This run uses the ASAP7 PDK with modified .lib files. The gates' delay, capacitance and power values were changed, so the results differ from those of the original ASAP7. The other PDK files (.lef, .gds, wire RC) are unchanged.

`src/rtl/uart_tx_frame.sv`:
```
// UART transmit framer: latches a byte plus external parity on request and
// shifts out start, LSB-first data, optional parity and one or two stop bits.
module uart_tx_frame #(
  parameter int unsigned DATA_W = 8
) (
  input  logic              clk,
  input  logic              rst,
  input  logic              baud_tick,
  input  logic              send,
  input  logic [DATA_W-1:0] data_in,
  input  logic              parity_bit,
  input  logic [1:0]        parity_type,
  input  logic              stop_bits,
  output logic              tx_out,
  output logic              busy,
  output logic              done
);

  localparam int unsigned CNT_W = $clog2(DATA_W);
  localparam logic [CNT_W-1:0] LAST_BIT = CNT_W'(DATA_W - 1);

  typedef enum logic [2:0] {
    S_IDLE,
    S_ARMED,
    S_START,
    S_DATA,
    S_PARITY,
    S_STOP
  } state_e;

  state_e            state_q, state_d;
  logic [DATA_W-1:0] shreg_q, shreg_d;
  logic [CNT_W-1:0]  bit_cnt_q, bit_cnt_d;
  logic              par_q, par_d;
  logic              par_en_q, par_en_d;
  logic              two_stop_q, two_stop_d;
  logic              stop_cnt_q, stop_cnt_d;
  logic              tx_q, tx_d;
  logic              busy_q, busy_d;
  logic              done_q, done_d;

  always_comb begin
    state_d    = state_q;
    shreg_d    = shreg_q;
    bit_cnt_d  = bit_cnt_q;
    par_d      = par_q;
    par_en_d   = par_en_q;
    two_stop_d = two_stop_q;
    stop_cnt_d = stop_cnt_q;
    done_d     = 1'b0;

    case (state_q)
      S_IDLE: begin
        if (send) begin
          shreg_d    = data_in;
          par_d      = parity_bit;
          par_en_d   = ^parity_type;
          two_stop_d = stop_bits;
          bit_cnt_d  = '0;
          stop_cnt_d = 1'b0;
          state_d    = S_ARMED;
        end
      end
      S_ARMED: begin
        if (baud_tick) state_d = S_START;
      end
      S_START: begin
        if (baud_tick) begin
          bit_cnt_d = '0;
          state_d   = S_DATA;
        end
      end
      S_DATA: begin
        if (baud_tick) begin
          if (bit_cnt_q == LAST_BIT) begin
            stop_cnt_d = 1'b0;
            state_d    = par_en_q ? S_PARITY : S_STOP;
          end else begin
            shreg_d   = shreg_q >> 1;
            bit_cnt_d = bit_cnt_q + CNT_W'(1);
          end
        end
      end
      S_PARITY: begin
        if (baud_tick) begin
          stop_cnt_d = 1'b0;
          state_d    = S_STOP;
        end
      end
      S_STOP: begin
        if (baud_tick) begin
          if (two_stop_q && !stop_cnt_q) begin
            stop_cnt_d = 1'b1;
          end else begin
            done_d  = 1'b1;
            state_d = S_IDLE;
          end
        end
      end
      default: state_d = S_IDLE;
    endcase

    // Outputs are decoded from the next state so they can be registered
    // without adding a cycle of latency to the line.
    case (state_d)
      S_START:  tx_d = 1'b0;
      S_DATA:   tx_d = shreg_d[0];
      S_PARITY: tx_d = par_d;
      default:  tx_d = 1'b1;
    endcase
    busy_d = (state_d != S_IDLE);
  end

  always_ff @(posedge clk) begin
    if (rst) begin
      state_q    <= S_IDLE;
      shreg_q    <= '0;
      bit_cnt_q  <= '0;
      par_q      <= 1'b0;
      par_en_q   <= 1'b0;
      two_stop_q <= 1'b0;
      stop_cnt_q <= 1'b0;
      tx_q       <= 1'b1;
      busy_q     <= 1'b0;
      done_q     <= 1'b0;
    end else begin
      state_q    <= state_d;
      shreg_q    <= shreg_d;
      bit_cnt_q  <= bit_cnt_d;
      par_q      <= par_d;
      par_en_q   <= par_en_d;
      two_stop_q <= two_stop_d;
      stop_cnt_q <= stop_cnt_d;
      tx_q       <= tx_d;
      busy_q     <= busy_d;
      done_q     <= done_d;
    end
  end

  assign tx_out = tx_q;
  assign busy   = busy_q;
  assign done   = done_q;

endmodule

```
`config.mk`:
```
export PLATFORM = asap7
export DESIGN_NAME = uart_tx_frame
export DESIGN_NICKNAME = d
export VERILOG_FILES = /design/src/rtl/uart_tx_frame.sv
export SDC_FILE = /design/constraint.sdc
export NUM_CORES = 1
export LEC_CHECK = 0
export BC_NLDM_LIB_FILES = /design/modified/asap7sc7p5t_AO_RVT_FF_nldm_211120.lib /design/modified/asap7sc7p5t_INVBUF_RVT_FF_nldm_220122.lib /design/modified/asap7sc7p5t_OA_RVT_FF_nldm_211120.lib /design/modified/asap7sc7p5t_SIMPLE_RVT_FF_nldm_211120.lib /design/modified/asap7sc7p5t_SEQ_RVT_FF_nldm_220123.lib
export BUFFER_PORTS_ARGS = -buffer_cell BUFx2_ASAP7_75t_R
export CAP_MARGIN = 10
export CORE_ASPECT_RATIO = 0.75
export CORE_MARGIN = 1.2
export CORE_UTILIZATION = 50
export CORNER = BC
export DETAILED_ROUTE_END_ITERATION = 7
export PLACE_DENSITY = 0.72
export SYNTH_ARGS = -nofsm -noshare
export SYNTH_HDL_FRONTEND = slang
export SYNTH_SLANG_ARGS = --single-unit
```
`constraint.sdc`:
```
# times in ps, capacitances in fF
create_clock -name clk -period 424 [get_ports clk]
set_clock_uncertainty 10 [all_clocks]
set_input_delay 63.6 -clock clk [delete_from_list [all_inputs] [get_ports clk]]
set_output_delay 63.6 -clock clk [all_outputs]
set_load 2 [all_outputs]
```
`asap7_excerpts/config.mk`:
```
# From asap7/config.mk (excerpt)
# The design's config.mk overrides what is set with ?=.
export DONT_USE_CELLS          = *x1p*_ASAP7* *xp*_ASAP7*
export DONT_USE_CELLS          += SDF* ICG*
export IO_PLACER_H             ?= M4
export IO_PLACER_V             ?= M5
export PLACE_DENSITY ?= 0.60
export MIN_ROUTING_LAYER       ?= M2
export MIN_CLK_ROUTING_LAYER   ?= M4
export MAX_ROUTING_LAYER       ?= M7
```
`asap7_excerpts/tech.lef`:
```
# From asap7/lef/asap7_tech_1x_201209.lef (excerpt)
LAYER M2
  TYPE ROUTING ;
  DIRECTION HORIZONTAL ;
  WIDTH 0.018 ;
  PITCH 0.045 0.036 ;
END M2
LAYER M3
  TYPE ROUTING ;
  DIRECTION VERTICAL ;
  PITCH 0.036 ;
  WIDTH 0.018 ;
END M3
LAYER M4
  TYPE ROUTING ;
  DIRECTION HORIZONTAL ;
  PITCH 0.048 ;
  WIDTH 0.024 ;
END M4
LAYER M5
  TYPE ROUTING ;
  DIRECTION VERTICAL ;
  PITCH 0.048 ;
  WIDTH 0.024 ;
END M5
LAYER M6
  TYPE ROUTING ;
  DIRECTION HORIZONTAL ;
  PITCH 0.064 ;
  WIDTH 0.032 ;
END M6
LAYER M7
  TYPE ROUTING ;
  DIRECTION VERTICAL ;
  PITCH 0.064 ;
  WIDTH 0.032 ;
  TYPE ROUTING ;
  DIRECTION VERTICAL ;
END M7
# From asap7/lef/asap7sc7p5t_28_R_1x_220121a.lef (excerpt)
SITE asap7sc7p5t
  CLASS CORE ;
  SIZE 0.054 BY 0.270 ;
END asap7sc7p5t
```
`asap7_excerpts/setRC.tcl`:
```
# From asap7/setRC.tcl (excerpt)
# kohm/um and fF/um, for estimates until the routed wires are extracted.
set_layer_rc -layer M2 -resistance 4.62311E-02 -capacitance 1.84542E-01
set_layer_rc -layer M3 -resistance 3.63251E-02 -capacitance 1.53955E-01
set_layer_rc -layer M4 -resistance 2.03083E-02 -capacitance 1.89434E-01
set_layer_rc -layer M5 -resistance 1.93005E-02 -capacitance 1.71593E-01
set_layer_rc -layer M6 -resistance 1.18619E-02 -capacitance 1.76146E-01
set_layer_rc -layer M7 -resistance 1.25311E-02 -capacitance 1.47030E-01
set_wire_rc -signal -resistance 3.23151E-02 -capacitance 1.73323E-01
set_wire_rc -clock -resistance 5.13971E-02 -capacitance 1.44549E-01
```
`asap7_excerpts/modified/cells.lib`:
```
/* modified .lib (not the original values) */
/* Excerpt of the modified library that the flow read. Cells: for some kinds of gate, the type with
   the most total area after synthesis of run 1. Some cells of the worst setup path after layout of
   run 1 are included. Some of that path's arcs have their delay table, with only the index points
   near the path's slews and loads. Where several tables fit an arc's edges, the slowest sets its
   delay; tables that set no delay on this path are left out. The other tables are samples, cut to
   their first index points. All files have the units and conditions of the first. Everything else
   is left out. */
/* /design/modified/asap7sc7p5t_AO_RVT_FF_nldm_211120.lib (modified) */
library (asap7sc7p5t_AO_RVT_FF_nldm_211120) {
  delay_model : table_lookup;
  capacitive_load_unit (1,ff);
  leakage_power_unit : "1pW";
  time_unit : "1ps";
  voltage_unit : "1V";
  nom_voltage : 0.77;
  lu_table_template (delay_template_7x7_x1) {
    variable_1 : input_net_transition;
    variable_2 : total_output_net_capacitance;
  }
  power_lut_template (power_template_7x7_x1) {
    variable_1 : input_transition_time;
    variable_2 : total_output_net_capacitance;
  }
  cell (AO32x1_ASAP7_75t_R) {
    area : 0.11664;
    pin (Y) {
      direction : output;
      function : "(A1 * A2 * A3) + (B1 * B2)";
      timing () {
        related_pin : "B1";
        timing_sense : positive_unate;
        timing_type : combinational;
        when : "(A1 * A2 * !A3 * B2)";
        cell_fall (delay_template_7x7_x1) {
          index_1 ("10, 20, 40, 80");
          index_2 ("0.72, 1.44");
          values ( \
            "44.1237, 49.1221", \
            "50.4025, 55.395", \
            "61.8894, 66.8773", \
            "77.3188, 82.6521" \
          );
        }
      }
    }
    pin (A1) {
      direction : input;
      capacitance : 0.544814;
    }
    pin (A2) {
      direction : input;
      capacitance : 0.460342;
    }
    pin (A3) {
      direction : input;
      capacitance : 0.507099;
    }
    pin (B1) {
      direction : input;
      capacitance : 0.476191;
    }
    pin (B2) {
      direction : input;
      capacitance : 0.434227;
    }
  }
  cell (AOI21x1_ASAP7_75t_R) {
    area : 0.11664;
    leakage_power () {
      value : 94.5273;
    }
    pin (Y) {
      direction : output;
      function : "(!A1 * !B) + (!A2 * !B)";
      internal_power () {
        related_pin : "B";
        when : "(!A1 * !A2)";
        rise_power (power_template_7x7_x1) {
          index_1 ("5, 10");
          index_2 ("0.36, 0.72");
          values ( \
            "0.347536, 0.352653", \
            "0.341687, 0.344526" \
          );
        }
      }
    }
    pin (A1) {
      direction : input;
      capacitance : 1.21499;
    }
    pin (A2) {
      direction : input;
      capacitance : 1.06797;
    }
    pin (B) {
      direction : input;
      capacitance : 1.21679;
    }
  }
}
/* /design/modified/asap7sc7p5t_INVBUF_RVT_FF_nldm_220122.lib (modified) */
library (asap7sc7p5t_INVBUF_RVT_FF_nldm_211120) {
  lu_table_template (delay_template_7x7_x1) {
    variable_1 : input_net_transition;
    variable_2 : total_output_net_capacitance;
  }
  cell (BUFx2_ASAP7_75t_R) {
    area : 0.0729;
    leakage_power () {
      value : 64.3642;
    }
    pin (Y) {
      direction : output;
      function : "A";
      timing () {
        related_pin : "A";
        timing_sense : positive_unate;
        timing_type : combinational;
        cell_rise (delay_template_7x7_x1) {
          index_1 ("5, 10");
          index_2 ("1.44, 2.88, 5.76");
          values ( \
            "22.2011, 26.2022, 33.2971", \
            "24.8687, 28.8597, 35.9589" \
          );
        }
      }
    }
    pin (A) {
      direction : input;
      capacitance : 0.773236;
    }
  }
  cell (INVx1_ASAP7_75t_R) {
    area : 0.04374;
    leakage_power () {
      value : 39.1394;
    }
    pin (Y) {
      direction : output;
      function : "!A";
      timing () {
        related_pin : "A";
        timing_sense : negative_unate;
        timing_type : combinational;
        cell_rise (delay_template_7x7_x1) {
          index_1 ("5, 10, 20");
          index_2 ("0.72, 1.44");
          values ( \
            "5.40546, 7.46082", \
            "6.94372, 9.21103", \
            "9.12066, 12.1323" \
          );
        }
      }
    }
    pin (A) {
      direction : input;
      capacitance : 0.929854;
    }
  }
}
/* /design/modified/asap7sc7p5t_OA_RVT_FF_nldm_211120.lib (modified) */
library (asap7sc7p5t_OA_RVT_FF_nldm_211120) {
  lu_table_template (delay_template_7x7_x1) {
    variable_1 : input_net_transition;
    variable_2 : total_output_net_capacitance;
  }
  cell (OA21x2_ASAP7_75t_R) {
    area : 0.10206;
    leakage_power () {
      value : 143.256;
    }
    pin (Y) {
      direction : output;
      function : "(A1 * B) + (A2 * B)";
      timing () {
        related_pin : "A2";
        timing_sense : positive_unate;
        timing_type : combinational;
        cell_fall (delay_template_7x7_x1) {
          index_1 ("40, 80, 160");
          index_2 ("1.44, 2.88, 5.76");
          values ( \
            "44.9425, 49.35, 56.6333", \
            "56.6563, 61.2825, 68.6725", \
            "72.9832, 78.0259, 85.8916" \
          );
        }
      }
    }
    pin (A1) {
      direction : input;
      capacitance : 0.785313;
    }
    pin (A2) {
      direction : input;
      capacitance : 0.823582;
    }
    pin (B) {
      direction : input;
      capacitance : 0.808128;
    }
  }
}
/* /design/modified/asap7sc7p5t_SIMPLE_RVT_FF_nldm_211120.lib (modified) */
library (asap7sc7p5t_SIMPLE_RVT_FF_nldm_250407) {
  lu_table_template (delay_template_7x7) {
    variable_1 : input_net_transition;
    variable_2 : total_output_net_capacitance;
  }
  power_lut_template (power_template_7x7) {
    variable_1 : input_transition_time;
    variable_2 : total_output_net_capacitance;
  }
  cell (AND3x1_ASAP7_75t_R) {
    area : 0.08748;
    cell_leakage_power : 68.9961;
    leakage_power () {
      value : 68.9961;
    }
    pin (Y) {
      direction : output;
      function : "(A * B * C)";
      timing () {
        related_pin : "A";
        timing_sense : positive_unate;
        timing_type : combinational;
        cell_rise (delay_template_7x7) {
          index_1 ("5, 10, 20");
          index_2 ("0.72, 1.44, 2.88");
          values ( \
            "24.0516, 27.9606, 34.6354", \
            "25.969, 29.8563, 36.5208", \
            "29.7699, 33.6775, 40.3631" \
          );
        }
      }
    }
    pin (A) {
      direction : input;
      capacitance : 0.646789;
    }
    pin (B) {
      direction : input;
      capacitance : 0.606323;
    }
    pin (C) {
      direction : input;
      capacitance : 0.638963;
    }
  }
  cell (NAND2x1_ASAP7_75t_R) {
    area : 0.08748;
    cell_leakage_power : 61.3392;
    leakage_power () {
      value : 61.3392;
    }
    pin (Y) {
      direction : output;
      function : "(!A) + (!B)";
      timing () {
        related_pin : "A";
        timing_sense : negative_unate;
        timing_type : combinational;
        cell_rise (delay_template_7x7) {
          index_1 ("5, 10");
          index_2 ("0.72, 1.44, 2.88");
          values ( \
            "11.4773, 14.4407, 20.201", \
            "13.9031, 16.8841, 22.6837" \
          );
        }
      }
      internal_power () {
        related_pin : "B";
        rise_power (power_template_7x7) {
          index_1 ("5, 10");
          index_2 ("0.72, 1.44, 2.88");
          values ( \
            "0.189064, 0.206708, 0.222852", \
            "0.172438, 0.187746, 0.205551" \
          );
        }
      }
    }
    pin (A) {
      direction : input;
      capacitance : 1.13293;
    }
    pin (B) {
      direction : input;
      capacitance : 1.13458;
    }
  }
  cell (NOR3x2_ASAP7_75t_R) {
    area : 0.2916;
    cell_leakage_power : 113.459;
    leakage_power () {
      value : 113.459;
    }
    pin (Y) {
      direction : output;
      function : "(!A * !B * !C)";
      timing () {
        related_pin : "A";
        timing_sense : negative_unate;
        timing_type : combinational;
        cell_fall (delay_template_7x7) {
          index_1 ("40, 80");
          index_2 ("1.44, 2.88, 5.76, 11.52");
          values ( \
            "18.7912, 23.5578, 31.3573, 43.7473", \
            "24.1351, 30.2464, 40.4178, 56.5715" \
          );
        }
      }
    }
    pin (A) {
      direction : input;
      capacitance : 3.59658;
    }
    pin (B) {
      direction : input;
      capacitance : 3.51595;
    }
    pin (C) {
      direction : input;
      capacitance : 3.26353;
    }
  }
  cell (OR2x2_ASAP7_75t_R) {
    area : 0.08748;
    cell_leakage_power : 85.4392;
    leakage_power () {
      value : 85.4392;
    }
    pin (Y) {
      direction : output;
      function : "(A) + (B)";
    }
    pin (A) {
      direction : input;
      capacitance : 0.608566;
    }
    pin (B) {
      direction : input;
      capacitance : 0.606365;
    }
  }
  cell (OR5x1_ASAP7_75t_R) {
    area : 0.11664;
    pin (Y) {
      direction : output;
      function : "(A) + (B) + (C) + (D) + (E)";
      timing () {
        related_pin : "E";
        timing_sense : positive_unate;
        timing_type : combinational;
        cell_fall (delay_template_7x7) {
          index_1 ("20, 40");
          index_2 ("2.88, 5.76, 11.52, 23.04");
          values ( \
            "85.5103, 102.728, 132.637, 188.056", \
            "90.3778, 107.66, 137.584, 193.028" \
          );
        }
      }
    }
    pin (A) {
      direction : input;
      capacitance : 0.60138;
    }
    pin (B) {
      direction : input;
      capacitance : 0.553827;
    }
    pin (C) {
      direction : input;
      capacitance : 0.551702;
    }
    pin (D) {
      direction : input;
      capacitance : 0.552133;
    }
    pin (E) {
      direction : input;
      capacitance : 0.595348;
    }
  }
  cell (XOR2x2_ASAP7_75t_R) {
    area : 0.16038;
    cell_leakage_power : 107.25;
    leakage_power () {
      value : 107.25;
    }
    pin (Y) {
      direction : output;
      function : "(A * !B) + (!A * B)";
      timing () {
        related_pin : "A";
        timing_sense : non_unate;
        timing_type : combinational;
        cell_rise (delay_template_7x7) {
          index_1 ("5, 10");
          index_2 ("1.44, 2.88");
          values ( \
            "39.4311, 43.8441", \
            "41.9358, 46.3559" \
          );
        }
      }
    }
    pin (A) {
      direction : input;
      capacitance : 1.29457;
    }
    pin (B) {
      direction : input;
      capacitance : 1.40626;
    }
  }
}
/* /design/modified/asap7sc7p5t_SEQ_RVT_FF_nldm_220123.lib (modified) */
library (asap7sc7p5t_SEQ_RVT_FF_nldm_220123) {
  lu_table_template (delay_template_7x7) {
    variable_1 : input_net_transition;
    variable_2 : total_output_net_capacitance;
  }
  power_lut_template (passive_power_template_7x1) {
    variable_1 : input_transition_time;
  }
  cell (DFFHQNx1_ASAP7_75t_R) {
    area : 0.2916;
    leakage_power () {
      value : 122.065;
    }
    pin (QN) {
      direction : output;
      function : "IQN";
      timing () {
        related_pin : "CLK";
        timing_sense : non_unate;
        timing_type : rising_edge;
        cell_rise (delay_template_7x7) {
          index_1 ("20, 40, 80");
          index_2 ("5.76, 11.52");
          values ( \
            "73.6412, 94.7045", \
            "78.537, 99.5999", \
            "84.9075, 105.957" \
          );
        }
      }
    }
    pin (CLK) {
      direction : input;
      capacitance : 0.600311;
      internal_power () {
        when : "(!D * !QN)";
        fall_power (passive_power_template_7x1) {
          index_1 ("5, 10");
          values ( \
            "0.729938, 0.724046" \
          );
        }
      }
    }
    pin (D) {
      direction : input;
      capacitance : 0.714552;
    }
    ff (IQN,IQNN) {
      clocked_on : "CLK";
      next_state : "!D";
    }
  }
}
```
(results with the modified .lib)
* Word level (Yosys, flattened, before mapping)
Index checks and enable logic that the tools add are counted.
** Word-level totals
- Bits in writable memories :: 0
- Output and inout bits :: 3
- Memories kept :: 0
- Latch bits :: 0
- Logic and storage cells :: 74
- Bits in read-only memories :: 0
- Register bits :: 21
** Cells by class
- Multiply operators :: 0
- $lt $le $gt $ge :: 0
- Bitwise operators :: 2
- Add/subtract/negate cells :: 1
- Divide/modulo/power cells :: 0
- Reductions and logical operators :: 13
- Muxes and demuxes :: 30
- Equality and inequality tests :: 17
- Shift-type cells :: 0
** Operators by type and width (number)
- 3-bit two-way mux :: 12
- 8-bit two-way mux :: 3
- 3-bit case mux with 6 select lines :: 1
- 2-bit != test, second input constant :: 8
- 8-bit case mux with 2 select lines :: 1
- 3-bit by 2-bit equality test with 1-bit output, second input constant :: 4
- 3-bit equality test, second input constant :: 4
- 1-bit two-way mux :: 10
- 3-bit case mux with 3 select lines :: 1
- 7-bit AND reduction :: 1
- 3-bit nonzero test :: 2
- 5-bit AND reduction :: 1
- 1-bit case mux with 4 select lines :: 1
- 4-bit AND reduction :: 1
- 4-bit nonzero test :: 1
- 3-bit by 1-bit adder with 3-bit output, second input constant :: 1
- 3-bit by 1-bit equality test with 1-bit output, second input constant :: 1
- 3-bit logical NOT :: 1
- 1-bit case mux with 3 select lines :: 1
- 3-bit OR reduction :: 1
- 1-bit NOT :: 2
- 2-bit AND reduction :: 1
- 2-bit nonzero test :: 1
- 2-bit XOR reduction :: 1
- 2 further kinds :: 2

* Logic depth before layout (Yosys ltp)
Gate-level depths: netlist of run 1.
- Depth after elaboration :: 7
- Gate-level depth with buffers :: 7

* Worst setup path before layout of run 1
Ideal clock, no wire load.
- Path kind :: reg2reg
- Start :: reg bit_cnt_q[1]
- End :: reg tx_q (netlist: tx_out)
- Clock period less this slack :: 364.1 ps
- Stages on the path, launching flop included :: 7
- Arrival :: 339.0 ps
- Buffers on the path :: 1
- Setup slack :: 59.9 ps
- Cells stage by stage :: DFFHQNx1 NOR3x2 OR5x1 BUFx6f NAND3x2 AO32x1 AOI22x1
** Between the ends
- Word-level cells in the longest chain between the ends :: 6
- Elaborated cells on any way between the ends :: 11
- Classes of those cells :: 4 x eq/ne; 7 x mux
** Ends and longest elaborated chain
- start: declaration :: RTL line 33 : logic [CNT_W-1:0] bit_cnt_q, bit_cnt_d;
- start signal: assignment :: RTL line 129 : bit_cnt_q <= bit_cnt_d;
- 3-bit equality test * :: RTL line 75 : if (bit_cnt_q == LAST_BIT) begin
- 3-bit two-way mux :: RTL line 75
- 3-bit two-way mux :: RTL line 74 : if (baud_tick) begin
- 3-bit case mux with 6 select lines :: RTL line 52 : case (state_q)
- 3-bit equality test / 3-bit by 2-bit equality test with 1-bit output (equally long branches) :: RTL line 105 : case (state_d)
- 1-bit case mux with 3 select lines * :: RTL line 105
- end signal: assignment :: RTL line 134 : tx_q <= tx_d;
- end: declaration :: RTL line 38 : logic tx_q, tx_d;
Mark *: on every way between the ends. The rest lies on a longest branch, timed or not. The select of a mux whose other input is x is not followed.
A chain may end at the register's enable or synchronous reset.

* Worst setup path after layout of run 1
- Start :: reg bit_cnt_q[2]
- End :: reg tx_q (netlist: tx_out)
Same word-level chain as after synthesis.

* The excerpt's cells in the synthesized netlist of run 1
** Instances and area
- DFFHQNx1 :: number 21, area 6.124 um^2
- NAND2x1 :: number 17, area 1.487 um^2
- AOI21x1 :: number 12, area 1.400 um^2
- OA21x2 :: number 9, area 0.919 um^2
- INVx1 :: number 13, area 0.569 um^2
- AND3x1 :: number 6, area 0.525 um^2
- OR2x2 :: number 6, area 0.525 um^2
- BUFx2 :: number 5, area 0.364 um^2
- XOR2x2 :: number 2, area 0.321 um^2
- NOR3x2 :: number 1, area 0.292 um^2
- OR5x1 :: number 2, area 0.233 um^2
- AO32x1 :: number 1, area 0.117 um^2
- types not in the excerpt (15) :: number 41, area 4.622 um^2
- total :: number 136, area 17.496 um^2

* Cell delays on the worst setup path of the routed design of run 1
Extracted parasitics: loads include the wires, and delays are computed at the effective capacitance, not at the whole load.
** Launch
- Path kind :: reg2reg
- Clock arrival at the launching flip-flop :: 67.0 ps
** Arcs
- DFFHQNx1 :: timing arc CLK -> QN, edge in and out rise -> rise, input wire delay 0.0 ps, slew at the input 51.8 ps, load capacitance 6.23 fF, cell delay 81.8 ps
- NOR3x2 :: timing arc A -> Y, edge in and out rise -> fall, input wire delay 0.8 ps, slew at the input 60.5 ps, load capacitance 3.99 fF, cell delay 30.3 ps
- OR5x1 :: timing arc E -> Y, edge in and out fall -> fall, input wire delay 0.3 ps, slew at the input 37.6 ps, load capacitance 8.47 fF, cell delay 120.8 ps
- OA21x2 :: timing arc A2 -> Y, edge in and out fall -> fall, input wire delay 0.7 ps, slew at the input 107.0 ps, load capacitance 1.92 fF, cell delay 63.7 ps
- AO32x1 :: timing arc B1 -> Y, edge in and out fall -> fall, input wire delay 0.2 ps, slew at the input 21.1 ps, load capacitance 1.34 fF, cell delay 55.3 ps
- AOI22x1 :: timing arc A2 -> Y, edge in and out fall -> rise, input wire delay 0.1 ps, slew at the input 24.4 ps, load capacitance 0.77 fF, cell delay 26.9 ps
** End of the path
- Arrival :: 447.9 ps
- Required time :: 467.0 ps
- Setup slack :: 19.1 ps

(results with the modified .lib)
==> results of run 1 <==
[worst paths after layout]
path                             startpoint                 endpoint  cells past startpoint
setup / recovery  bit_cnt_q[2]$_SDFFE_PP0P_        tx_out$_SDFF_PP1_                      5
hold / removal                    stop_bits  two_stop_q$_SDFFE_PP0P_                      2
setup reg to reg  bit_cnt_q[2]$_SDFFE_PP0P_        tx_out$_SDFF_PP1_                      5
hold reg to reg     stop_cnt_q$_SDFFE_PP0P_  stop_cnt_q$_SDFFE_PP0P_                      1
[per-layer routing]
metal	global-route usage	share of wire	vias up	routed length, um
M1	-	-	508	-
M2	0.119	0.42	639	121
M3	0.0950	0.44	47	128
M4	0.0225	0.080	13	23
M5	0.0245	0.056	0	16
M6	0	0	0	0
M7	0	0	-	0
[flip-flops by register name (all words and copies together), names as in the netlist]
register,count
bit_cnt_q,3
busy,1
done,1
par_en_q,1
par_q,1
shreg_q,8
state_q,3
stop_cnt_q,1
two_stop_q,1
tx_out,1
[worst max-delay path: cells and delay by family (launching register included)]
family          cells  cell delay (ps)
compound gates      3              146
flops               1               82
simple gates        2              151
[layout by cell type, fill, tap and decap left out, types with 3 or more instances in the layout]
cell                   n
OA21x2_ASAP7_75t_R     9
BUFx3_ASAP7_75t_R      6
OA211x2_ASAP7_75t_R    3
AOI21x1_ASAP7_75t_R   12
OR2x2_ASAP7_75t_R      6
AO21x1_ASAP7_75t_R     6
AND3x1_ASAP7_75t_R     6
DFFHQNx1_ASAP7_75t_R  21
AND2x2_ASAP7_75t_R     5
AND4x1_ASAP7_75t_R     5
OAI21x1_ASAP7_75t_R    3
INVx1_ASAP7_75t_R     13
OR3x1_ASAP7_75t_R      5
NOR2x1_ASAP7_75t_R     3
NAND2x1_ASAP7_75t_R   17
BUFx2_ASAP7_75t_R     21
[power by group through the flow]
stage | Clock (mW) | Combinational, mW | Sequential (mW)
floorplan | 0 | 0.0362 | 0.0873
global placement | 0 | 0.0425 | 0.0893
detailed placement | 0 | 0.0428 | 0.0893
CTS | 0.0401 | 0.0429 | 0.0872
global route | 0.0421 | 0.0449 | 0.0878
finish | 0.0394 | 0.0428 | 0.0872
[area by class of cell]
type | count | area (um^2)
fill | 183 | 12.8
clock inverter | 1 | 0.0583
clock buffer | 3 | 0.219
timing repair buffer | 24 | 1.84
tap | 36 | 1.05
sequential | 21 | 6.12
inverter | 13 | 0.569
multi-input combinational | 95 | 10.1
[logic make-up (layout without fill, tap and decap cells)]
logic type                Yosys count  in the layout
and+or+nand+nor                    55             55
AOI/OAI and AO/OA                  38             38
DFF                                21             21
buffers and inverters              20             41
xor gates and xnor gates            2              2
==> PnR_summary.wiki, run 1 <==
{| class="wikitable"
! Metric !! Value
|-
| Delay contributed by the slowest stage of the critical path || 121 ps
|-
| Fraction of the mapped netlist area in adder cells || 0
|-
| Synth top area cells || DFFHQNx1_ASAP7_75t_R, NAND2x1_ASAP7_75t_R, AOI21x1_ASAP7_75t_R
|-
| Number of design rule violations left after detail routing || 0
|-
| Design Power || 0.169 mW
|-
| Proportion of power drawn by combinational gates || 0.252
|-
| Hold/Removal Path Class || in2reg
|-
| Final setup violation count || 0
|-
| Drt total wl || 288 um
|-
| Top flip-flop cell by instance count after synthesis || DFFHQNx1_ASAP7_75t_R
|-
| Effective utilization at floorplan || 0.533
|-
| Post-synthesis sequential area ratio || 0.350
|-
| Start-to-end type of the worst setup path || reg2reg
|-
| Placer congestion estimate || 0.496
|-
| Post-synthesis cell type with the largest combined area || DFFHQNx1_ASAP7_75t_R
|-
| Standby leakage power || 11.6 nW
|-
| Slew Limit Fails || 0
|-
| Total inserted antenna cells || 0
|-
| Number of hold violations in the final report || 0
|-
| Critical Path Start Type || register
|-
| Core footprint || 32.8 um^2
|-
| Transition time at the pin with the least slew margin || 113 ps
|-
| Min Clock Period, post-route || 405 ps
|-
| Cell with the biggest individual delay on the critical path || OR5x1_ASAP7_75t_R
|-
| Post-layout util || 0.610
|-
| Number of core rows || 18
|-
| Clock sink count || 21
|-
| Int Power || 0.113 mW
|-
| Parity-gate share of the synthesized area counting xor and xnor cells || 0.0183
|-
| Cell with the most instances after synthesis || DFFHQNx1_ASAP7_75t_R
|-
| Data required time of the worst path || 467 ps
|-
| Clk pwr share || 0.233
|-
| Post-placement cell count || 189
|-
| Unrepaired setup endpoints after global routing || no
|-
| Root cell of the clock tree || BUFx2_ASAP7_75t_R
|-
| Number of nets with antenna violations after routing || 0
|-
| Worst setup EP type || register
|-
| Setup Total Neg Slack || 0 ps
|-
| Number of distinct library cells after synthesis || 27
|-
| Clock-pin slew of the registers on the worst-case setup and hold paths || 52 ps
|-
| Via count of the first global-routing pass || 1,187
|-
| Number of top-level pins || 19
|-
| GRT Util Overall || 0.0529
|-
| Insertion delay of the later-clocked pin in the worst-skew pair || 68 ps
|-
| Synth cell count leaders || DFFHQNx1_ASAP7_75t_R, NAND2x1_ASAP7_75t_R, INVx1_ASAP7_75t_R
|-
| Switching share of total power || 0.332
|-
| Post-CTS sizing || 0
|-
| Fraction of final layout cells with drive strength greater than 1 || 0.363
|-
| Post-DP Area || 19.7 um^2
|-
| Fraction of the mapped netlist area in compound gates || 0.248
|-
| Die X-Extent || 9.23 um
|-
| First-pass GRT wire length || 481 um
|-
| CTS tree || done
|-
| Post-synthesis cell area || 17.5 um^2
|-
| Final net count || 174
|-
| Setup fix buffers added after clock tree synthesis || 0
|-
| Number of optimization iterations in the first detailed-route pass || 3
|-
| Dominant combinational cell family by area after synthesis || simple AND/OR/NAND/NOR gates
|-
| Final WS setup || 19.1 ps
|-
| Number of hold buffers added after cts || 0
|-
| Deepest level of the CTS H-tree || 1
|-
| Area added between synthesis and finish || 14.3%
|-
| P_sw || 0.0562 mW
|-
| Post-Synthesis Net Count || 152
|-
| Remaining max-slew budget at the tightest pin || 0.646
|-
| Share of flip-flops with an asynchronous set or reset || 0
|-
| Maximum net fanout on the critical path || 6
|-
| Avg Synthesized Cell Area || 0.129 um^2
|-
| Yosys warns || 1
|-
| Post-route cell area || 20.0 um^2
|-
| Number of violations reported at the end of detailed-routing iteration 0 || 46
|-
| Simple-gate share of the synthesized area || 0.314
|-
| Fraction of the cycle the final worst path needs || 0.955
|-
| Synth Instances || 136
|-
| F_max || 2470 MHz
|-
| Count of vias placed by the detailed router || 1,207
|-
| Hold_ws || 21.7 ps
|-
| Peak ir drop on the vdd network || 1900 uV
|-
| Run status || complete, no violations
|-
| Flop pwr share || 0.515
|-
| Port Buf Inserts || 18
|-
| Maximum number of pins on one net before global-route repair || 15
|-
| Setup slack after placement || 20.4 ps
|-
| Yosys top cell area share || 0.350
|-
| Register bit total from synthesis || 21
|-
| Worst EP arrival || 448 ps
|-
| Number of maximum-capacitance constraint violations || 0
|-
| Fin cells || 193
|-
| Flop-to-flop setup slack || 19 ps
|-
| Power per cell area || 8470 nW/um^2
|-
| Post-DP HPWL || 229 um
|-
| Buffer depth of the longest clock path || 2
|-
| Die height || 7.52 um
|-
| Drt wl/cell || 1.49 um
|-
| Full die area || 69.4 um^2
|-
| Remaining global-route overflow || 0
|-
| Avg Vias per Cell || 6.25
|-
| Cell Chain, Critical Path || NOR3x2, OR5x1, OA21x2, AO32x1, AOI22x1
|-
| TritonCTS buffer count || 3
|}
Note: power is estimated with default switching activity, not from simulation.
==> run 2: changes to the inputs <==
- GPL_TIMING_DRIVEN: default -> 0
(results with the modified .lib)
==> run 2 against run 1 <==
Against the previous run: final cell count rose by 0.52%; register-to-register slack gained 22 ps; cell area rose by 0.66%; utilization increased by 0.40 points; sequential cell count stayed put; setup slack better by 22 ps; combinational power is 4.7% higher; first-iteration DRC count is 39% lower; critical path type unchanged; largest cell class unchanged; largest power group unchanged; highest routed layer unchanged.
==> PnR_summary.wiki, run 2 (synthesis results as in run 1) <==
{| class="wikitable"
! Metric !! Value
|-
| Number of optimization iterations in the first detailed-route pass || 3 (unchanged)
|-
| Root cell of the clock tree || BUFx2_ASAP7_75t_R
|-
| Die height || 7.52 um (unchanged)
|-
| Full die area || 69.4 um^2 (unchanged)
|-
| Number of violations reported at the end of detailed-routing iteration 0 || 28 (-39%)
|-
| Total inserted antenna cells || 0 (unchanged)
|-
| Number of hold buffers added after cts || 0 (unchanged)
|-
| Number of core rows || 18 (unchanged)
|-
| Worst EP arrival || 436 ps (-12 ps)
|-
| Final net count || 175 (+0.57%)
|-
| Start-to-end type of the worst setup path || reg2reg
|-
| Fin cells || 194 (+0.52%)
|-
| TritonCTS buffer count || 3 (unchanged)
|-
| Remaining max-slew budget at the tightest pin || 0.743 (+0.0972)
|-
| Cell with the biggest individual delay on the critical path || OR5x1_ASAP7_75t_R
|-
| Die X-Extent || 9.23 um (unchanged)
|-
| Fraction of the cycle the final worst path needs || 0.902 (-0.0527)
|-
| Avg Vias per Cell || 6.32 (+1.1%)
|-
| Leading cell type in the layout, fill and taps excluded || BUFx2_ASAP7_75t_R
|-
| Hold/Removal Path Class || in2reg
|-
| Core footprint || 32.8 um^2 (unchanged)
|-
| Port Buf Inserts || 18 (unchanged)
|-
| Post-placement cell count || 190 (+0.53%)
|-
| Delay contributed by the slowest stage of the critical path || 91 ps (-30 ps)
|-
| Insertion delay of the later-clocked pin in the worst-skew pair || 67 ps (about the same)
|-
| Unrepaired setup endpoints after global routing || no
|-
| Number of hold violations in the final report || 0 (unchanged)
|-
| Cell Chain, Critical Path || NOR3x2, OR5x1, BUFx6f, NAND3x2, AO32x1, AOI22x1
|-
| Maximum number of pins on one net before global-route repair || 13 (-2)
|-
| Critical Path Start Type || register
|-
| Top Registers || shreg_q x8, bit_cnt_q x3, state_q x3
|-
| Post-CTS sizing || 0 (unchanged)
|-
| Min Clock Period, post-route || 383 ps (-22.3 ps)
|-
| First-pass GRT wire length || 494 um (+2.7%)
|-
| Drt wl/cell || 1.47 um (-1.2%)
|-
| Run status || complete, no violations
|-
| Number of top-level pins || 19 (unchanged)
|-
| Deepest level of the CTS H-tree || 1 (unchanged)
|-
| Setup Total Neg Slack || 0 ps (unchanged)
|-
| Remaining global-route overflow || 0 (unchanged)
|-
| Data required time of the worst path || 478 ps (+11 ps)
|-
| Number of nets with antenna violations after routing || 0 (unchanged)
|-
| Maximum net fanout on the critical path || 10 (+4)
|-
| Worst setup EP type || register
|-
| CTS tree || done
|-
| Post-layout util || 0.614 (+0.00400)
|-
| Setup slack after placement || 44.8 ps (+24.4 ps)
|-
| Final setup violation count || 0 (unchanged)
|-
| Placer congestion estimate || 0.493 (-0.56%)
|-
| Final WS setup || 41.4 ps (+22.3 ps)
|-
| Via count of the first global-routing pass || 1,204 (+1.4%)
|-
| Effective utilization at floorplan || 0.533 (unchanged)
|-
| Post-DP HPWL || 227 um (-0.66%)
|-
| Power per cell area || 8420 nW/um^2 (-0.53%)
|-
| Transition time at the pin with the least slew margin || 82.2 ps (-31.1 ps)
|-
| Number of maximum-capacitance constraint violations || 0 (unchanged)
|-
| Count of vias placed by the detailed router || 1,226 (+1.6%)
|-
| Fraction of final layout cells with drive strength greater than 1 || 0.367 (+0.00403)
|-
| Clock-pin slew of the registers on the worst-case setup and hold paths || 51 ps (about the same)
|-
| Buffer depth of the longest clock path || 2 (unchanged)
|-
| Most used cells in the layout excluding fill and tap cells || BUFx2_ASAP7_75t_R, DFFHQNx1_ASAP7_75t_R, NAND2x1_ASAP7_75t_R
|-
| Standby leakage power || 11.7 nW (+0.91%)
|-
| Peak ir drop on the vdd network || 1890 uV (-0.71%)
|-
| Clock sink count || 21 (unchanged)
|-
| F_max || 2610 MHz (+5.8%)
|-
| Number of design rule violations left after detail routing || 0 (unchanged)
|-
| Area added between synthesis and finish || 15.1%
|-
| Flip-flop count of the largest register, all copies and words added || 8 (unchanged)
|-
| GRT Util Overall || 0.0534 (+0.000531)
|-
| Drt total wl || 286 um (-0.69%)
|-
| Slew Limit Fails || 0 (unchanged)
|-
| Setup fix buffers added after clock tree synthesis || 0 (unchanged)
|-
| Register name with the most flops || shreg_q
|}
## run 2: cell count changes in the layout (fill, tap and decap cells not counted)
| cell | previous run | this run |
|---|---|---|
| BUFx2_ASAP7_75t_R | 21 | 26 |
| BUFx3_ASAP7_75t_R | 6 | 0 |
| BUFx6f_ASAP7_75t_R | 0 | 2 |
## run 2: routing by layer
layer  vias up  GRT usage  wire, um
M4          15     0.0248        19
M7           -          0         0
M2         652      0.117       124
M3          49      0.100       127
M5           0     0.0202        14
M6           0          0         0
M1         510          -         -
## run 2: area by class of cell
type | instances | area, um^2
plain buffers | 7 | 0.656
clock buffers | 3 | 0.219
clock inverters | 1 | 0.0583
fillers | 187 | 12.7
inverters | 13 | 0.569
multi-input cells | 95 | 10.1
flip-flops and latches | 21 | 6.12
well taps | 36 | 1.05
repair buffers | 18 | 1.31
## run 2: worst max-delay path, delay by kind of cell (launching register included)
| family | cells | cell delay [ps] |
|---|---|---|
| flip-flops | 1 | 89 |
| AO/OA/AOI/OAI | 2 | 70 |
| buffers and inverters | 1 | 46 |
| AND/OR/NAND/NOR | 3 | 161 |
## run 2: where the power goes
group          leakage [nW]  total [mW]  switching, mW  internal, mW
sequential             2.74      0.0854        0.00307        0.0824
clock                 0.136      0.0394         0.0272        0.0121
combinational          8.78      0.0448         0.0259        0.0189
## run 2: worst paths after layout
kind	startpoint	endpoint	slack, ps	depth (start not counted)
max	bit_cnt_q[1]$_SDFFE_PP0P_	tx_out$_SDFF_PP1_	41	6
min	rst	shreg_q[2]$_SDFFE_PP0P_	9	2
max reg2reg	bit_cnt_q[1]$_SDFFE_PP0P_	tx_out$_SDFF_PP1_	41	6
min reg2reg	stop_cnt_q$_SDFFE_PP0P_	stop_cnt_q$_SDFFE_PP0P_	59	1
## run 2: stage by stage
step                hold WS, ps  instance area [um^2]  total power [mW]
CTS                        9.66                  20.1             0.171
floorplan                  49.9                  17.5             0.123
global route               8.15                  20.1             0.176
global placement           59.1                  19.9             0.132
finish                     9.33                  20.1             0.170
detailed placement         59.1                  19.9             0.132
==> run 3: changes to the inputs <==
- CORE_MARGIN: 1.2 -> default
- PLACE_DENSITY: 0.72 -> default
- PLACE_DENSITY_LB_ADDON: default -> 0.2
(results with the modified .lib)
==> run 3 against run 2 <==
Against the previous run: final cell count unchanged; via count down 2.3%; critical path depth unchanged; global-route usage up 1.2 points; setup slack worse by 1.6 ps; power increased by 0.16%; critical path type unchanged; register-to-register slack got worse by 2 ps; maximum frequency fell by 0.42%; largest power group unchanged; utilization decreased by 0.49 points; routed wire length rose by 1.7%; combinational power barely moved.
==> PnR_summary.wiki, run 3 (synthesis results as in run 1) <==
{| class="wikitable"
! Metric !! Value
|-
| Run status || complete, no violations
|-
| Number of maximum-capacitance constraint violations || 0 (unchanged)
|-
| Avg Vias per Cell || 6.18 (-2.3%)
|-
| Placer congestion estimate || 0.501 (+1.5%)
|-
| Transition time at the pin with the least slew margin || 80.3 ps (-1.90 ps)
|-
| Count of vias placed by the detailed router || 1,198 (-2.3%)
|-
| Post-DP Area || 19.9 um^2 (unchanged)
|-
| Remaining max-slew budget at the tightest pin || 0.749 (+0.00593)
|-
| Critical Path Start Type || register
|-
| Post-CTS sizing || 0 (unchanged)
|-
| Final setup violation count || 0 (unchanged)
|-
| Effective utilization at floorplan || 0.529 (-0.00423)
|-
| Via count of the first global-routing pass || 1,223 (+1.6%)
|-
| Full die area || 62.9 um^2 (-9.4%)
|-
| Fraction of the cycle the final worst path needs || 0.906 (+0.00385)
|-
| Flop pwr share || 0.503 (about the same)
|-
| Worst setup EP type || register
|-
| Int Power || 0.113 mW (about the same)
|-
| Total inserted antenna cells || 0 (unchanged)
|-
| Insertion delay of the later-clocked pin in the worst-skew pair || 68 ps (about the same)
|-
| Min Clock Period, post-route || 384 ps (+1.63 ps)
|-
| Drt total wl || 291 um (+1.7%)
|-
| Family with the most delay on the worst path || simple AND/OR/NAND/NOR gates
|-
| Worst EP arrival || 439 ps (+3 ps)
|-
| TritonCTS buffer count || 3 (unchanged)
|-
| Cell Chain, Critical Path || NOR3x2, OR5x1, BUFx6f, NAND3x2, AO32x1, AOI22x1
|-
| Endpoint, Worst Hold || shreg_q[2]$_SDFFE_PP0P_
|-
| Cell with the biggest individual delay on the critical path || OR5x1_ASAP7_75t_R
|-
| Maximum number of pins on one net before global-route repair || 13 (unchanged)
|-
| Area added between synthesis and finish || 15.1% (unchanged)
|-
| Number of hold buffers added after cts || 0 (unchanged)
|-
| Number of optimization iterations in the first detailed-route pass || 2 (-1)
|-
| Post-layout util || 0.609 (-0.00487)
|-
| Final net count || 175 (unchanged)
|-
| Register name with the most flops || shreg_q
|-
| Hold_ws || 9.99 ps (+0.657 ps)
|-
| Die X-Extent || 8.83 um (-4.3%)
|-
| Delay contributed by the slowest stage of the critical path || 91 ps (about the same)
|-
| Drt wl/cell || 1.50 um (+1.7%)
|-
| Unrepaired setup endpoints after global routing || no
|-
| CTS tree || done
|-
| GRT Util Overall || 0.0650 (+0.0116)
|-
| First-pass GRT wire length || 520 um (+5.3%)
|-
| Post-DP HPWL || 234 um (+2.8%)
|-
| Slew Limit Fails || 0 (unchanged)
|-
| Data required time of the worst path || 479 ps (about the same)
|-
| Hold/Removal Path Class || in2reg
|-
| Number of design rule violations left after detail routing || 0 (unchanged)
|-
| F_max || 2600 MHz (-0.42%)
|-
| Number of nets with antenna violations after routing || 0 (unchanged)
|-
| Maximum net fanout on the critical path || 10 (unchanged)
|-
| Root cell of the clock tree || BUFx2_ASAP7_75t_R
|-
| Deepest level of the CTS H-tree || 1 (unchanged)
|-
| Buffer depth of the longest clock path || 2 (unchanged)
|-
| Fraction of final layout cells with drive strength greater than 1 || 0.367 (unchanged)
|-
| P_sw || 0.0564 mW (+0.39%)
|-
| Most used cells in the layout excluding fill and tap cells || BUFx2_ASAP7_75t_R, DFFHQNx1_ASAP7_75t_R, NAND2x1_ASAP7_75t_R
|-
| Switching share of total power || 0.332 (+0.000773)
|-
| Setup fix buffers added after clock tree synthesis || 0 (unchanged)
|-
| Clock-pin slew of the registers on the worst-case setup and hold paths || 51 ps (about the same)
|-
| Top Registers || shreg_q x8, bit_cnt_q x3, state_q x3
|-
| Standby leakage power || 11.7 nW (unchanged)
|-
| Clk pwr share || 0.232 (about the same)
|-
| Fill cell count || 175 (-6.4%)
|-
| Worst R2R Start || bit_cnt_q[1]$_SDFFE_PP0P_
|-
| Clock sink count || 21 (unchanged)
|-
| Power per cell area || 8430 nW/um^2 (+0.16%)
|-
| Number of top-level pins || 19 (unchanged)
|-
| Setup Total Neg Slack || 0 ps (unchanged)
|-
| Start-to-end type of the worst setup path || reg2reg
|-
| Flip-flop count of the largest register, all copies and words added || 8 (unchanged)
|-
| Remaining global-route overflow || 0 (unchanged)
|-
| Number of hold violations in the final report || 0 (unchanged)
|-
| Number of violations reported at the end of detailed-routing iteration 0 || 25 (-11%)
|-
| Number of cells on the critical path || 6 (unchanged)
|-
| Proportion of power drawn by combinational gates || 0.264 (about the same)
|-
| Port Buf Inserts || 18 (unchanged)
|-
| Number of core rows || 18 (unchanged)
|-
| Critical path startpoint || bit_cnt_q[1]$_SDFFE_PP0P_
|-
| Buffer and inverter count on the worst path || 1 (unchanged)
|-
| Hold Path Cell Cnt || 2 (unchanged)
|-
| Core footprint || 33.1 um^2 (+0.80%)
|-
| Hold Startpoint || rst
|-
| Flop-to-flop setup slack || 40 ps (-2 ps)
|-
| Peak ir drop on the vdd network || 2080 uV (+10%)
|-
| Depth of the most critical reg-to-reg path || 6 (unchanged)
|-
| Post-route cell area || 20.1 um^2 (unchanged)
|-
| Die height || 7.12 um (-5.3%)
|-
| Leading cell type in the layout, fill and taps excluded || BUFx2_ASAP7_75t_R
|-
| Worst r2r dst || tx_out$_SDFF_PP1_
|}
## run 3: cell counts in the layout (fill, tap and decap cells not counted)
No cell type changed its count.
## run 3: routing by layer
metal / wire, um / share of wire / GRT usage
M7: 0 / 0 / 0
M6: 0 / 0 / 0
M5: 13 / 0.045 / 0.0212
M4: 22 / 0.076 / 0.0252
M3: 127 / 0.44 / 0.119
M2: 127 / 0.44 / 0.153
## run 3: worst reg2reg max path, stage delays in order (launching register included)
cell and delay (ps):
DFFHQNx1_ASAP7_75t_R 90, NOR3x2_ASAP7_75t_R 44, OR5x1_ASAP7_75t_R 91, BUFx6f_ASAP7_75t_R 46
NAND3x2_ASAP7_75t_R 30, AO32x1_ASAP7_75t_R 48, AOI22x1_ASAP7_75t_R 23
## run 3: power by group through the flow
| stage | logic (mW) | registers, mW | clock network, mW |
|---|---|---|---|
| floorplan | 0.0362 | 0.0873 | 0 |
| global placement | 0.0444 | 0.0876 | 0 |
| detailed placement | 0.0449 | 0.0877 | 0 |
| CTS | 0.0451 | 0.0855 | 0.0403 |
| global route | 0.0472 | 0.0860 | 0.0426 |
| finish | 0.0449 | 0.0855 | 0.0395 |
## run 3: layout make-up
cell class	count	area (um^2)	area share
Buffer	7	0.656	0.0326
Clock buffer	3	0.219	0.0109
Clock inverter	1	0.0583	0.00290
Inverter	13	0.569	0.0282
Multi-Input combinational cell	95	10.1	0.504
Sequential cell	21	6.12	0.304
Tap cell	36	1.05	0.0521
Timing Repair Buffer	18	1.31	0.0652
## run 3: metrics by stage
stage | setup WS [ps] | cells | total power [mW]
6_report | 39.8 | 194 | 0.170
5_1_grt | 29.1 | 194 | 0.176
4_1_cts | 38.2 | 194 | 0.171
3_5_place_dp | 43.1 | 190 | 0.133
3_3_place_gp | 44.8 | 190 | 0.132
2_1_floorplan | 59.9 | 136 | 0.123
## run 3: worst max path at each step
stage | to | slack [ps]
6_report | tx_out$_SDFF_PP1_ | 40
5_1_grt | tx_out$_SDFF_PP1_ | 29
4_1_cts | tx_out$_SDFF_PP1_ | 38
3_5_place_dp | tx_out$_SDFF_PP1_ | 43
3_3_place_gp | tx_out$_SDFF_PP1_ | 45
2_1_floorplan | tx_out$_SDFF_PP1_ | 60
